## config.mk

```make
export PLATFORM = ihp-sg13g2
export DESIGN_NAME = usb_desc_fetch
export DESIGN_NICKNAME = d
export VERILOG_FILES = /design/src/rtl/usb_desc_fetch.sv
export SDC_FILE = /design/constraint.sdc
export NUM_CORES = 1
export LEC_CHECK = 0
export ABC_AREA = 1
export BUFFER_PORTS_ARGS = -buffer_cell sg13g2_buf_1
export CAP_MARGIN = 20
export CELL_PAD_IN_SITES_DETAIL_PLACEMENT = 0
export CELL_PAD_IN_SITES_GLOBAL_PLACEMENT = 1
export CORE_MARGIN = 30
export CORE_UTILIZATION = 33
export DETAILED_ROUTE_END_ITERATION = 16
export HOLD_SLACK_MARGIN = 0.12
export PLACE_DENSITY_LB_ADDON = 0.05
export SETUP_SLACK_MARGIN = 0.1
export SLEW_MARGIN = 20
export SYNTH_ARGS = -nofsm -noshare
export SYNTH_HDL_FRONTEND = slang
export SYNTH_SLANG_ARGS = --single-unit
```

## constraint.sdc

```tcl
create_clock -name CLK -period 1.7 [get_ports CLK]
set_clock_uncertainty 0.05 [all_clocks]
set_input_delay 0.34 -clock CLK [delete_from_list [all_inputs] [get_ports CLK]]
set_output_delay 0.34 -clock CLK [all_outputs]
set_load 0.01 [all_outputs]
```

## src/rtl/usb_desc_fetch.sv

```systemverilog
// usb_desc_fetch: GET_DESCRIPTOR sequencer, ROM to EP0 IN with MPS packetization.
// Define USB_DESC_STR_EN to serve string descriptors (type 3).
module usb_desc_fetch #(
    parameter int MPS       = 64,
    parameter bit HSSUPPORT = 1'b1
) (
    input  logic        CLK,
    input  logic        RESET,
    input  logic        i_req_valid,
    input  logic [7:0]  i_req_type,
    input  logic [7:0]  i_req_index,
    input  logic [15:0] i_req_wlength,
    input  logic        i_highspeed,
    input  logic        i_abort,
    input  logic [9:0]  i_desc_dev_addr,
    input  logic [9:0]  i_desc_qual_addr,
    input  logic [9:0]  i_desc_fscfg_addr,
    input  logic [9:0]  i_desc_hscfg_addr,
    input  logic [9:0]  i_desc_strlang_addr,
    input  logic [9:0]  i_desc_strvendor_addr,
    input  logic [9:0]  i_desc_strproduct_addr,
    input  logic [9:0]  i_desc_strserial_addr,
    input  logic [7:0]  i_desc_dev_len,
    input  logic [7:0]  i_desc_qual_len,
    input  logic [7:0]  i_desc_fscfg_len,
    input  logic [7:0]  i_desc_hscfg_len,
    input  logic [7:0]  i_desc_strvendor_len,
    input  logic [7:0]  i_desc_strproduct_len,
    input  logic [7:0]  i_desc_strserial_len,
    input  logic        i_descrom_have_strings,
    output logic [9:0]  o_descrom_raddr,
    input  logic [7:0]  i_descrom_rdat,
    output logic        o_txval,
    output logic [7:0]  o_txdat,
    input  logic        i_txpop,
    output logic        o_txpktend,
    output logic        o_zlp,
    input  logic        i_pkt_done,
    output logic        o_busy,
    output logic        o_stall
);

    typedef enum logic [2:0] {
        IDLE, LOOKUP, SEND, WAIT_ACK, ZLP, WAIT_ZLP, STALL
    } state_t;

    localparam logic [15:0] L_MASK = 16'(MPS - 1);
    localparam logic [6:0]  L_LAST = 7'(MPS - 1);

    state_t      r_state;
    state_t      w_next;
    logic [7:0]  r_type;
    logic [7:0]  r_index;
    logic [15:0] r_wlen;
    logic [15:0] r_total;
    logic [15:0] r_rem;
    logic [9:0]  r_ptr;
    logic [6:0]  r_pkt_cnt;

    logic        w_hit;
    logic [9:0]  w_base;
    logic [7:0]  w_len;
    logic [15:0] w_len16;
    logic [15:0] w_total;
    logic        w_go;
    logic        w_pktend;
    logic        w_latch;
    logic        w_need_zlp;

    always_comb begin
        w_hit  = 1'b0;
        w_base = '0;
        w_len  = '0;
        case (r_type)
            8'd1: begin
                w_hit  = 1'b1;
                w_base = i_desc_dev_addr;
                w_len  = i_desc_dev_len;
            end
            8'd2: begin
                w_hit  = 1'b1;
                w_base = i_highspeed ? i_desc_hscfg_addr : i_desc_fscfg_addr;
                w_len  = i_highspeed ? i_desc_hscfg_len : i_desc_fscfg_len;
            end
            8'd6: begin
                w_hit  = HSSUPPORT;
                w_base = i_desc_qual_addr;
                w_len  = i_desc_qual_len;
            end
            // Other-speed config: the descriptor of the speed we are not running at
            8'd7: begin
                w_hit  = HSSUPPORT;
                w_base = i_highspeed ? i_desc_fscfg_addr : i_desc_hscfg_addr;
                w_len  = i_highspeed ? i_desc_fscfg_len : i_desc_hscfg_len;
            end
`ifdef USB_DESC_STR_EN
            8'd3: begin
                case (r_index)
                    8'd0: begin
                        w_hit  = i_descrom_have_strings;
                        w_base = i_desc_strlang_addr;
                        w_len  = 8'd4;
                    end
                    8'd1: begin
                        w_hit  = i_descrom_have_strings;
                        w_base = i_desc_strvendor_addr;
                        w_len  = i_desc_strvendor_len;
                    end
                    8'd2: begin
                        w_hit  = i_descrom_have_strings;
                        w_base = i_desc_strproduct_addr;
                        w_len  = i_desc_strproduct_len;
                    end
                    8'd3: begin
                        w_hit  = i_descrom_have_strings;
                        w_base = i_desc_strserial_addr;
                        w_len  = i_desc_strserial_len;
                    end
                    default: ;
                endcase
            end
`endif
            default: ;
        endcase
    end

`ifndef USB_DESC_STR_EN
    logic w_unused;
    assign w_unused = ^{i_desc_strlang_addr, i_desc_strvendor_addr,
                        i_desc_strproduct_addr, i_desc_strserial_addr,
                        i_desc_strvendor_len, i_desc_strproduct_len,
                        i_desc_strserial_len, i_descrom_have_strings,
                        r_index};
`endif

    assign w_len16    = {8'd0, w_len};
    assign w_total    = (w_len16 < r_wlen) ? w_len16 : r_wlen;
    assign w_go       = w_hit && (w_len != 8'd0);
    assign w_pktend   = (r_pkt_cnt == L_LAST) || (r_rem == 16'd1);
    assign w_need_zlp = (r_total < r_wlen) && ((r_total & L_MASK) == 16'd0);
    assign w_latch    = i_req_valid && !i_abort &&
                        ((r_state == IDLE) || (r_state == STALL));

    always_comb begin
        w_next = r_state;
        case (r_state)
            IDLE:     if (i_req_valid) w_next = LOOKUP;
            LOOKUP: begin
                if (!w_go)                 w_next = STALL;
                else if (w_total == 16'd0) w_next = ZLP;
                else                       w_next = SEND;
            end
            SEND:     if (i_txpop && w_pktend) w_next = WAIT_ACK;
            WAIT_ACK: begin
                if (i_pkt_done) begin
                    if (r_rem != 16'd0) w_next = SEND;
                    else if (w_need_zlp) w_next = ZLP;
                    else                 w_next = IDLE;
                end
            end
            ZLP:      w_next = WAIT_ZLP;
            WAIT_ZLP: if (i_pkt_done) w_next = IDLE;
            STALL:    if (i_req_valid) w_next = LOOKUP;
            default:  w_next = IDLE;
        endcase
        if (i_abort) w_next = IDLE;
    end

    always_ff @(posedge CLK) begin
        if (RESET) begin
            r_state   <= IDLE;
            r_type    <= '0;
            r_index   <= '0;
            r_wlen    <= '0;
            r_total   <= '0;
            r_rem     <= '0;
            r_ptr     <= '0;
            r_pkt_cnt <= '0;
        end else begin
            r_state <= w_next;
            if (i_abort) begin
                r_rem     <= '0;
                r_ptr     <= '0;
                r_pkt_cnt <= '0;
            end else begin
                if (w_latch) begin
                    r_type  <= i_req_type;
                    r_index <= i_req_index;
                    r_wlen  <= i_req_wlength;
                end
                if (r_state == LOOKUP) begin
                    r_ptr     <= w_base;
                    r_rem     <= w_total;
                    r_total   <= w_total;
                    r_pkt_cnt <= '0;
                end
                if ((r_state == SEND) && i_txpop) begin
                    r_ptr     <= r_ptr + 10'd1;
                    r_rem     <= r_rem - 16'd1;
                    r_pkt_cnt <= r_pkt_cnt + 7'd1;
                end
                if ((r_state == WAIT_ACK) && i_pkt_done) r_pkt_cnt <= '0;
            end
        end
    end

    assign o_descrom_raddr = r_ptr;
    assign o_txval         = (r_state == SEND);
    assign o_txdat         = i_descrom_rdat;
    assign o_txpktend      = (r_state == SEND) && w_pktend;
    assign o_zlp           = (r_state == ZLP);
    assign o_busy          = (r_state != IDLE) && (r_state != STALL);
    assign o_stall         = (r_state == STALL);

endmodule

```

==> impl_metrics.toml, run 1 <==
[detailed_routing]
drtIter0Drc = 305
wirelength_mm = 22.06
drc_errors = 0
drt_pass1_iterations = 5
ant_nets = 0
viasPerCell = 5.273
route.vias.total = 5041
wire_per_inst_um = 23.07

[sta]
min_period_ps = 2012
hold_viol = 0
drv_slew = 0
worst_slew_pin_slew_ps = 270.0
maxSlewHeadroom_pct = 89.23
drv_fanout = 1
finalCritPeriodShare_pct = 118.4
fmax_ghz = 0.4969
hold_slack_ps = 172.6
grt_setup_unrepaired = "yes"
finalSetupViolations = 20
setup_slack_ps = -312.4

[logic_synthesis]
synth_compound_area_share_pct = 20.80
yosys.area_share.simple_pct = 27.44
ys_types = 31
yosysSeqAreaShare_pct = 41.64
syn_avg_cell_area_um2 = 13.05
netlist_instances = 613
muxShareOfSynthArea_pct = 0
synth_comb_area_leader = "simple AND/OR/NAND/NOR gates"
ys_warn_count = 1
synth_seq_cells = 68
yosys.area_share.xor_xnor_pct = 0.7257
syn_area_um2 = 8002

[pwr]
p_leak_nw = 834.7
p_seq_share_pct = 45.1
p_per_area_nw_per_um2 = 447.0
net-switching-power_mw = 1.104
combPwrFrac_pct = 15.1
pwr-share-clk_pct = 39.9
swShare_pct = 21.55
vdd_drop_max_v = 0.007097
p_int_mw = 4.016

[setup_path]
cp.buffers_inverters = 2
crit_slowest_cell = "dfrbpq_1"
cp.arrival_ps = 2140
path_common_cell = "nand2_2"
cp-endpoint = "r_state[1]"
ff2ff_path_depth = 25
start_kind = "flip-flop"
worstSetupPathType = "flip-flop to flip-flop"
cp_max_fo = 7
crit_path_max_incr_delay_ps = 180
crit_family = "simple AND/OR/NAND/NOR gates"
timing.rr.start = "r_type[6]"
worst_r2r_endpoint = "r_state[1]"
crit_cells = 25
critPathCaptureType = "flip-flop"
crit_required_ps = 1830
rrSetupSlack_ps = -310
critPathLaunch = "r_type[6]"

[placed_design]
pre_cts_slack_ps = -444.5
placed_cells = 865
detailed_place_hpwl_mm = 17.61
portBuffers = 117
placed_area_um2 = 9841
gp_congestion = 0.5043

[status]
failed_checks = "max-fanout violations, negative setup slack"
run_status = "finished, violations left"

[layout]
final_util_pct = 47.68
finalNonFillerCells = 956
diodes = 0
drive_gt1_share_pct = 16.21
syn_to_final_growth_pct = 43.17
final_area_um2 = 11460
final_nets = 1130

[floorplan]
tapCellCount = 0
die_y_um = 215.7
die_w_um = 215.7
core_area_um2 = 24030
dieArea_um2 = 46530
rows = 41
io_pins = 207
start_util_pct = 33.30

[cts]
htree_levels = 4
clk_latency_ps = 300
tritoncts = "built"
cts_made_buffers = 17
cts_buffer_depth = 2
cts_root_buf = "buf_8"
ctsHoldBuffers = 0
cts_sinks = 68
clkTransAtPathRegs_ps = 30

[global_routing]
grt_pass1_vias = 4958
antenna_found_initial = 0
grt_util_all_layers_pct = 6.427
overflow = 0
grt_max_degree = 17
grt_pass1_wl_mm = 33.21

[hold_path]
min_path_type = "input pin to flip-flop"
hold_depth = 3

[flow_run]
drv_cap = 0
-- state kept, by name (all words and copies together) (netlist names) --
| name | count |
|---|---|
| r_pkt_cnt | 7 |
| r_type | 8 |
| r_rem | 16 |
| r_state | 3 |
| o_descrom_raddr | 10 |
| r_total | 8 |
| r_wlen | 16 |
-- tightest hold or removal path: stages --
cell and delay [ps]:
buf_1 50, nand2_1 40, a221oi_1 60
-- worst min-delay path by stage --
stage / startpoint / end / slack (ps)
2_1_floorplan: r_pkt_cnt[6] / r_pkt_cnt[6] / 210
3_3_place_gp: r_wlen[12] / r_wlen[12] / 230
3_5_place_dp: r_wlen[9] / r_wlen[9] / 230
4_1_cts: i_desc_fscfg_addr[0] / o_descrom_raddr[0] / 150
5_1_grt: i_desc_fscfg_addr[0] / o_descrom_raddr[0] / 170
6_report: i_desc_fscfg_addr[0] / o_descrom_raddr[0] / 170
-- cell families (layout without fill, tap and decap cells) --
kind of cell	after synthesis	in the layout
and+or+nand+nor	256	256
AOI/OAI and AO/OA	169	169
other	1	68
DFF	68	68
xor gates and xnor gates	4	4
buffers and inverters	115	391
-- stage by stage --
stage | TNS (ps) | total power, mW
2_1_floorplan | -143.1 | 2.749
3_3_place_gp | -4769 | 3.017
3_5_place_dp | -5076 | 3.022
4_1_cts | -3297 | 5.118
5_1_grt | -7391 | 5.344
6_report | -4107 | 5.121
-- routing by layer --
layer   routed length (um)  up-vias  part of all wire (%)  global-route usage (%)
Metal4                 783        2                   3.5                 0.06698
Metal1                   -     2724                     -                       -
Metal2               13530     2200                    61                   18.51
Metal5                  12        -                 0.054                       0
Metal3                7729      115                    35                   8.291
-- synthesized netlist by cell type --
master    number  area share, %
xnor2_1        3           0.54
nand2b_1       9            1.0
nor3_1        12            1.4
a21o_2         1           0.18
buf_2          2           0.23
o21ai_1       54            6.1
a21oi_2        3           0.54
nor2b_2        3           0.48
a21o_1         3           0.48
nor2b_1        6           0.68
nand2_2       26            3.5
xor2_1         1           0.18
dfrbpq_1      68             42
inv_1         74            5.0
nand2_1       90            8.2
a21oi_1       69            7.8
nand3_1       35            4.0
nor2_1        43            3.9
a22oi_1       31            4.2
inv_2          4           0.36
and2_1         3           0.34
tiehi          1          0.091
buf_1         32            2.9
nand3b_1       1           0.16
nor2_2         7           0.95
buf_4          1           0.18
nor4_1         6           0.82
nand4_1       14            1.9
a221oi_1       8            1.5
buf_8          2           0.59
and3_1         1           0.16
-- power groups by stage --
stage                     sequential [mW]  clock (mW)  combinational (mW)
final                                2.31        2.04               0.773
after global routing                 2.31        2.16               0.876
after CTS                            2.30        2.08               0.730
after detailed placement             2.32           0               0.700
after global placement               2.32           0               0.695
after floorplan                      2.31           0               0.436
-- cell usage in the layout (no fill, tap or decap), drive strengths merged --
cell type    n
dfrbpq      68
xnor2        3
inv         90
and2         3
nand3b       1
nor2        50
a21oi       72
a22oi       31
and3         1
tiehi       68
xor2         1
nor4         6
nand2      116
o21ai       54
nand2b       9
a21o         4
nor2b        9
nand4       14
buf        301
nor3        12
nand3       35
a221oi       8
-- final cells by class --
type | count | area (um^2)
inverter | 78 | 468.1
clock inverter | 12 | 65.32
tie | 68 | 493.5
clock buffer | 17 | 749.3
sequential | 68 | 3346
timing repair buffer | 284 | 2230
fill | 1521 | 12570
multi-input combinational | 429 | 4104
-- repair_timing --
action / 4_1_cts / 5_1_grt
setup buffers: 32 / 30
cloned: 0 / 0
gates resized for setup: 25 / 62
pin swaps: 19 / 24
endpoints found under the setup margin: 18 / 39
Note: power is estimated with default switching activity, not from simulation.
==> run 2: changes to the inputs <==
==> constraint.sdc (replaced) <==
create_clock -name CLK -period 1.7 [get_ports CLK]
set_clock_uncertainty 0.05 [all_clocks]
set_input_delay 0.34 -clock CLK [delete_from_list [all_inputs] [get_ports CLK]]
set_output_delay 0.34 -clock CLK [all_outputs]
set_load 0.005 [all_outputs]
==> impl_metrics.toml, run 2 (synthesis results as in run 1) <==
[global_routing]
grt_util_all_layers_pct = 6.427
grt.metal3_usage_pct = 8.291
metal2_usage_pct = 18.51
grt_pass1_vias = 4958
antenna_found_initial = 0
grt_pass1_wl_mm = 33.21
grt_max_degree = 17
grt.busiest_layer = "Metal2"
overflow = 0
use_metal4_pct = 0.06698

[floorplan]
start_util_pct = 33.30
die_y_um = 215.7
core_area_um2 = 24030
io_pins = 207
die_w_um = 215.7
tapCellCount = 0
rows = 41
dieArea_um2 = 46530

[sta]
setup_slack_ps = -312.4
finalSetupViolations = 20
drv_fanout = 1
drv_slew = 0
maxSlewHeadroom_pct = 89.23
grt_setup_unrepaired = "yes"
fmax_ghz = 0.4969
hold_viol = 0
min_period_ps = 2012
finalCritPeriodShare_pct = 118.4
worst_slew_pin_slew_ps = 270.0

[detailed_routing]
metal2_length_mm = 13.53
drc_errors = 0
wirelength_mm = 22.06
wire_per_inst_um = 23.07
wl_metal4_um = 783
viasPerCell = 5.273
route.vias.total = 5041
drt_pass1_iterations = 5
drtIter0Drc = 305
route.metal3.wl_mm = 7.729
ant_nets = 0

[setup_path]
crit_slowest_cell = "dfrbpq_1"
cp_max_fo = 7
ff2ff_path_depth = 25
cp.arrival_ps = 2140
worst_r2r_endpoint = "r_state[1]"
crit_path_max_incr_delay_ps = 180
worstSetupPathType = "flip-flop to flip-flop"
rrSetupSlack_ps = -310
crit_required_ps = 1830
path_common_cell = "nand2_2"
start_kind = "flip-flop"
critPathCaptureType = "flip-flop"
timing.rr.start = "r_type[6]"

[layout]
diodes = 0
final_nets = 1130
drive_gt1_share_pct = 16.21
finalNonFillerCells = 956
syn_to_final_growth_pct = 43.17
mostFrequentLayoutCells = "buf_1, inv_1, nand2_1, tiehi, a21oi_1"
final_common_cell = "buf_1"

[cts]
htree_levels = 4
cts_buffer_depth = 2
tritoncts = "built"
clk_latency_ps = 300
cts_root_buf = "buf_8"
cts_made_buffers = 17
clkTransAtPathRegs_ps = 30
cts_sinks = 68
ctsHoldBuffers = 0

[placed_design]
placed_cells = 865
detailed_place_hpwl_mm = 17.61
pre_cts_slack_ps = -444.5
gp_congestion = 0.5043
portBuffers = 117

[pwr]
vdd_drop_max_v = 0.007097
p_leak_nw = 834.7
p_per_area_nw_per_um2 = 446.8

[flow_run]
drv_cap = 0

[hold_path]
hold_depth = 3
min_to = "o_descrom_raddr[0]"
hp-start = "i_desc_fscfg_addr[0]"
min_path_type = "input pin to flip-flop"

[status]
failed_checks = "max-fanout violations, negative setup slack"
run_status = "finished, violations left"
## run 2: metrics by stage
stage | setup TNS (ps) | utilization (%) | instance area, um^2 | total power, mW | hold WS [ps]
floorplan | -143.1 | - | 8511 | 2.745 | 214.2
global placement | -4769 | 40.96 | 9841 | 3.014 | 227.4
detailed placement | -5076 | 40.96 | 9841 | 3.020 | 231.2
CTS | -3297 | 45.65 | 10970 | 5.115 | 154.6
global route | -7383 | 47.68 | 11460 | 5.342 | 172.5
finish | -4100 | 47.68 | 11460 | 5.119 | 172.6
## run 2: worst max path at each step
| stage | cells after the start | startpoint | endpoint |
|---|---|---|---|
| after floorplan | 23 | i_highspeed | r_state[1] |
| after global placement | 21 | i_highspeed | r_state[1] |
| after detailed placement | 21 | i_highspeed | r_state[1] |
| after CTS | 22 | r_type[5] | r_state[1] |
| after global routing | 24 | r_type[4] | r_rem[3] |
| final | 25 | r_type[6] | r_state[1] |
## run 2: worst max-delay path, delay by kind of cell (launching register included)
kind / cells / cell delay [ps]
AOI/OAI and AO/OA: 1 / 60
buffers and inverters: 2 / 200
and+or+nand+nor: 22 / 1420
DFF: 1 / 180
## run 2: routing by layer
metal	vias to the layer above	share of wire, %
Metal1	2724	-
Metal2	2200	61
Metal3	115	35
Metal4	2	3.5
Metal5	-	0.054
## run 2: report_power, final
group / switching (mW) / internal [mW]
Clock: 0.612 / 1.43
Sequential: 0.0378 / 2.27
Combinational: 0.452 / 0.319
Total: 1.10 / 4.02
## run 2: layout make-up
cell class                      count  area [um^2]
Fill cell                        1521        12570
Multi-Input combinational cell    429         4104
Sequential cell                    68         3346
Timing Repair Buffer              284         2230
Clock buffer                       17        749.3
Tie cell                           68        493.5
Inverter                           78        468.1
Clock inverter                     12        65.32
## run 2: repair_timing
action | 4_1_cts | 5_1_grt
setup endpoints to repair | 18 | 39
gates resized for setup | 25 | 62
pin swaps | 19 | 24
setup buffers | 32 | 30
==> run 3: changes to the inputs <==
--- a/config.mk
+++ b/config.mk
@@ -6,12 +6,13 @@
 export NUM_CORES = 1
 export LEC_CHECK = 0
 export ABC_AREA = 1
-export BUFFER_PORTS_ARGS = -buffer_cell sg13g2_buf_1
+export BUFFER_PORTS_ARGS = -buffer_cell sg13g2_buf_4
 export CAP_MARGIN = 20
 export CELL_PAD_IN_SITES_DETAIL_PLACEMENT = 0
 export CELL_PAD_IN_SITES_GLOBAL_PLACEMENT = 1
 export CORE_MARGIN = 30
 export CORE_UTILIZATION = 33
+export CTS_CLUSTER_SIZE = 5
 export DETAILED_ROUTE_END_ITERATION = 16
 export HOLD_SLACK_MARGIN = 0.12
 export PLACE_DENSITY_LB_ADDON = 0.05
==> impl_metrics.toml, run 3 (synthesis results as in run 1) <==
[sta]
finalSetupViolations = 16
finalCritPeriodShare_pct = 119.4
grt_setup_unrepaired = "yes"
fmax_ghz = 0.4928
worst_slew_pin_slew_ps = 240.7
drv_slew = 0
maxSlewHeadroom_pct = 90.40
hold_slack_ps = 181.0
setup_slack_ps = -329.1
min_period_ps = 2029
drv_fanout = 1
hold_viol = 0
setup_tns_ps = -3978

[setup_path]
crit_required_ps = 1830
worstSetupPathType = "flip-flop to flip-flop"
cp.arrival_ps = 2160
cp.buffers_inverters = 3
cp_max_fo = 5
crit_path_max_incr_delay_ps = 180
rrSetupSlack_ps = -330
path_common_cell = "nand2_2"
crit_cells = 25
critPathCaptureType = "flip-flop"
start_kind = "flip-flop"
crit_slowest_cell = "dfrbpq_1"
ff2ff_path_depth = 25
crit_family = "simple AND/OR/NAND/NOR gates"

[layout]
diodes = 0
mostFrequentLayoutCells = "buf_1, buf_4, nand2_1, inv_1, tiehi"
final_util_pct = 50.21
final_nets = 1107
drive_gt1_share_pct = 27.76
syn_to_final_growth_pct = 50.77
finalNonFillerCells = 933
final_common_cell = "buf_1"
final_area_um2 = 12060
fillers = 1504

[detailed_routing]
wire_per_inst_um = 23.59
drtIter0Drc = 201
drt_pass1_iterations = 6
wirelength_mm = 22.01
viasPerCell = 5.303
route.vias.total = 4948
drc_errors = 0
ant_nets = 0

[placed_design]
portBuffers = 117
gp_congestion = 0.5028
detailed_place_hpwl_mm = 18.39
placed_cells = 868
pre_cts_slack_ps = -353.7
placed_area_um2 = 10770

[cts]
cts_made_buffers = 17
clk_latency_ps = 300
cts_sinks = 68
clkTransAtPathRegs_ps = 30
cts_buffer_depth = 2
tritoncts = "built"
ctsHoldBuffers = 0
cts_root_buf = "buf_8"
htree_levels = 4

[floorplan]
rows = 41
tapCellCount = 0
core_area_um2 = 24030
dieArea_um2 = 46530
die_y_um = 215.7
start_util_pct = 33.30
die_w_um = 215.7
io_pins = 207

[status]
failed_checks = "max-fanout violations, negative setup slack"
run_status = "finished, violations left"

[global_routing]
grt_util_all_layers_pct = 6.467
grt_max_degree = 17
overflow = 0
grt_pass1_vias = 4968
grt_pass1_wl_mm = 33.22
antenna_found_initial = 0

[pwr]
p_leak_nw = 814.0
p_per_area_nw_per_um2 = 433.6
power.total_mw = 5.231
vdd_drop_max_v = 0.009399

[hold_path]
hold_depth = 3
min_path_type = "input pin to flip-flop"

[flow_run]
drv_cap = 0
==> run 3: changes by cell type in the layout (fill, tap and decap cells not counted), sizes merged <==
cell	change
buf	-23
==> run 3: layout make-up <==
| class | count | area (um^2) | area share [%] |
|---|---|---|---|
| Clock buffer | 17 | 749.3 | 6.211 |
| Multi-Input combinational cell | 429 | 4073 | 33.76 |
| Tie cell | 68 | 493.5 | 4.091 |
| Inverter | 78 | 468.1 | 3.880 |
| Sequential cell | 68 | 3344 | 27.72 |
| Clock inverter | 12 | 65.32 | 0.5414 |
| Timing Repair Buffer | 261 | 2870 | 23.79 |
==> run 3: per-layer routing <==
layer | part of all wire (%) | GRT usage (%) | vias up | wire [um]
Metal5 | 0 | 0 | - | 0
Metal1 | - | - | 2681 | -
Metal2 | 61 | 18.49 | 2163 | 13360
Metal4 | 3.8 | 0.2488 | 0 | 835
Metal3 | 35 | 8.313 | 104 | 7813
==> run 3: final timing paths <==
path | startpoint | to
worst min register to register | r_wlen[13] | r_wlen[13]
worst max-delay path | r_type[6] | r_state[1]
worst min-delay path | i_desc_fscfg_addr[0] | o_descrom_raddr[0]
worst max register to register | r_type[6] | r_state[1]
==> run 3: power by group <==
group	total (mW)	switching [mW]	internal (mW)
Sequential	2.31	0.0381	2.27
Clock	2.04	0.608	1.43
Combinational	0.888	0.464	0.424
==> run 3: worst register-to-register path: stages (launching register included) <==
cell	delay (ps)
dfrbpq_1	180
nor2_2	90
nand3_1	110
nor2b_2	80
nand3_1	100
nand2_2	80
buf_8	80
nand2_2	40
nand4_1	50
buf_4	110
nor2_2	30
nor2_2	60
nand2_2	60
nand2_2	30
nand2_2	50
nand2_2	40
nand2_2	50
nand2_2	50
buf_2	90
nand3_1	120
nand2_2	80
nand2_2	60
nor2_2	60
nand3_1	80
nand2_1	50
a21oi_2	50
==> run 3: what timing repair did <==
action	4_1_cts	5_1_grt
hold endpoints to repair	0	0
pin swaps	19	16
resized for setup	32	37
setup buffers	21	15
endpoints found under the setup margin	18	31
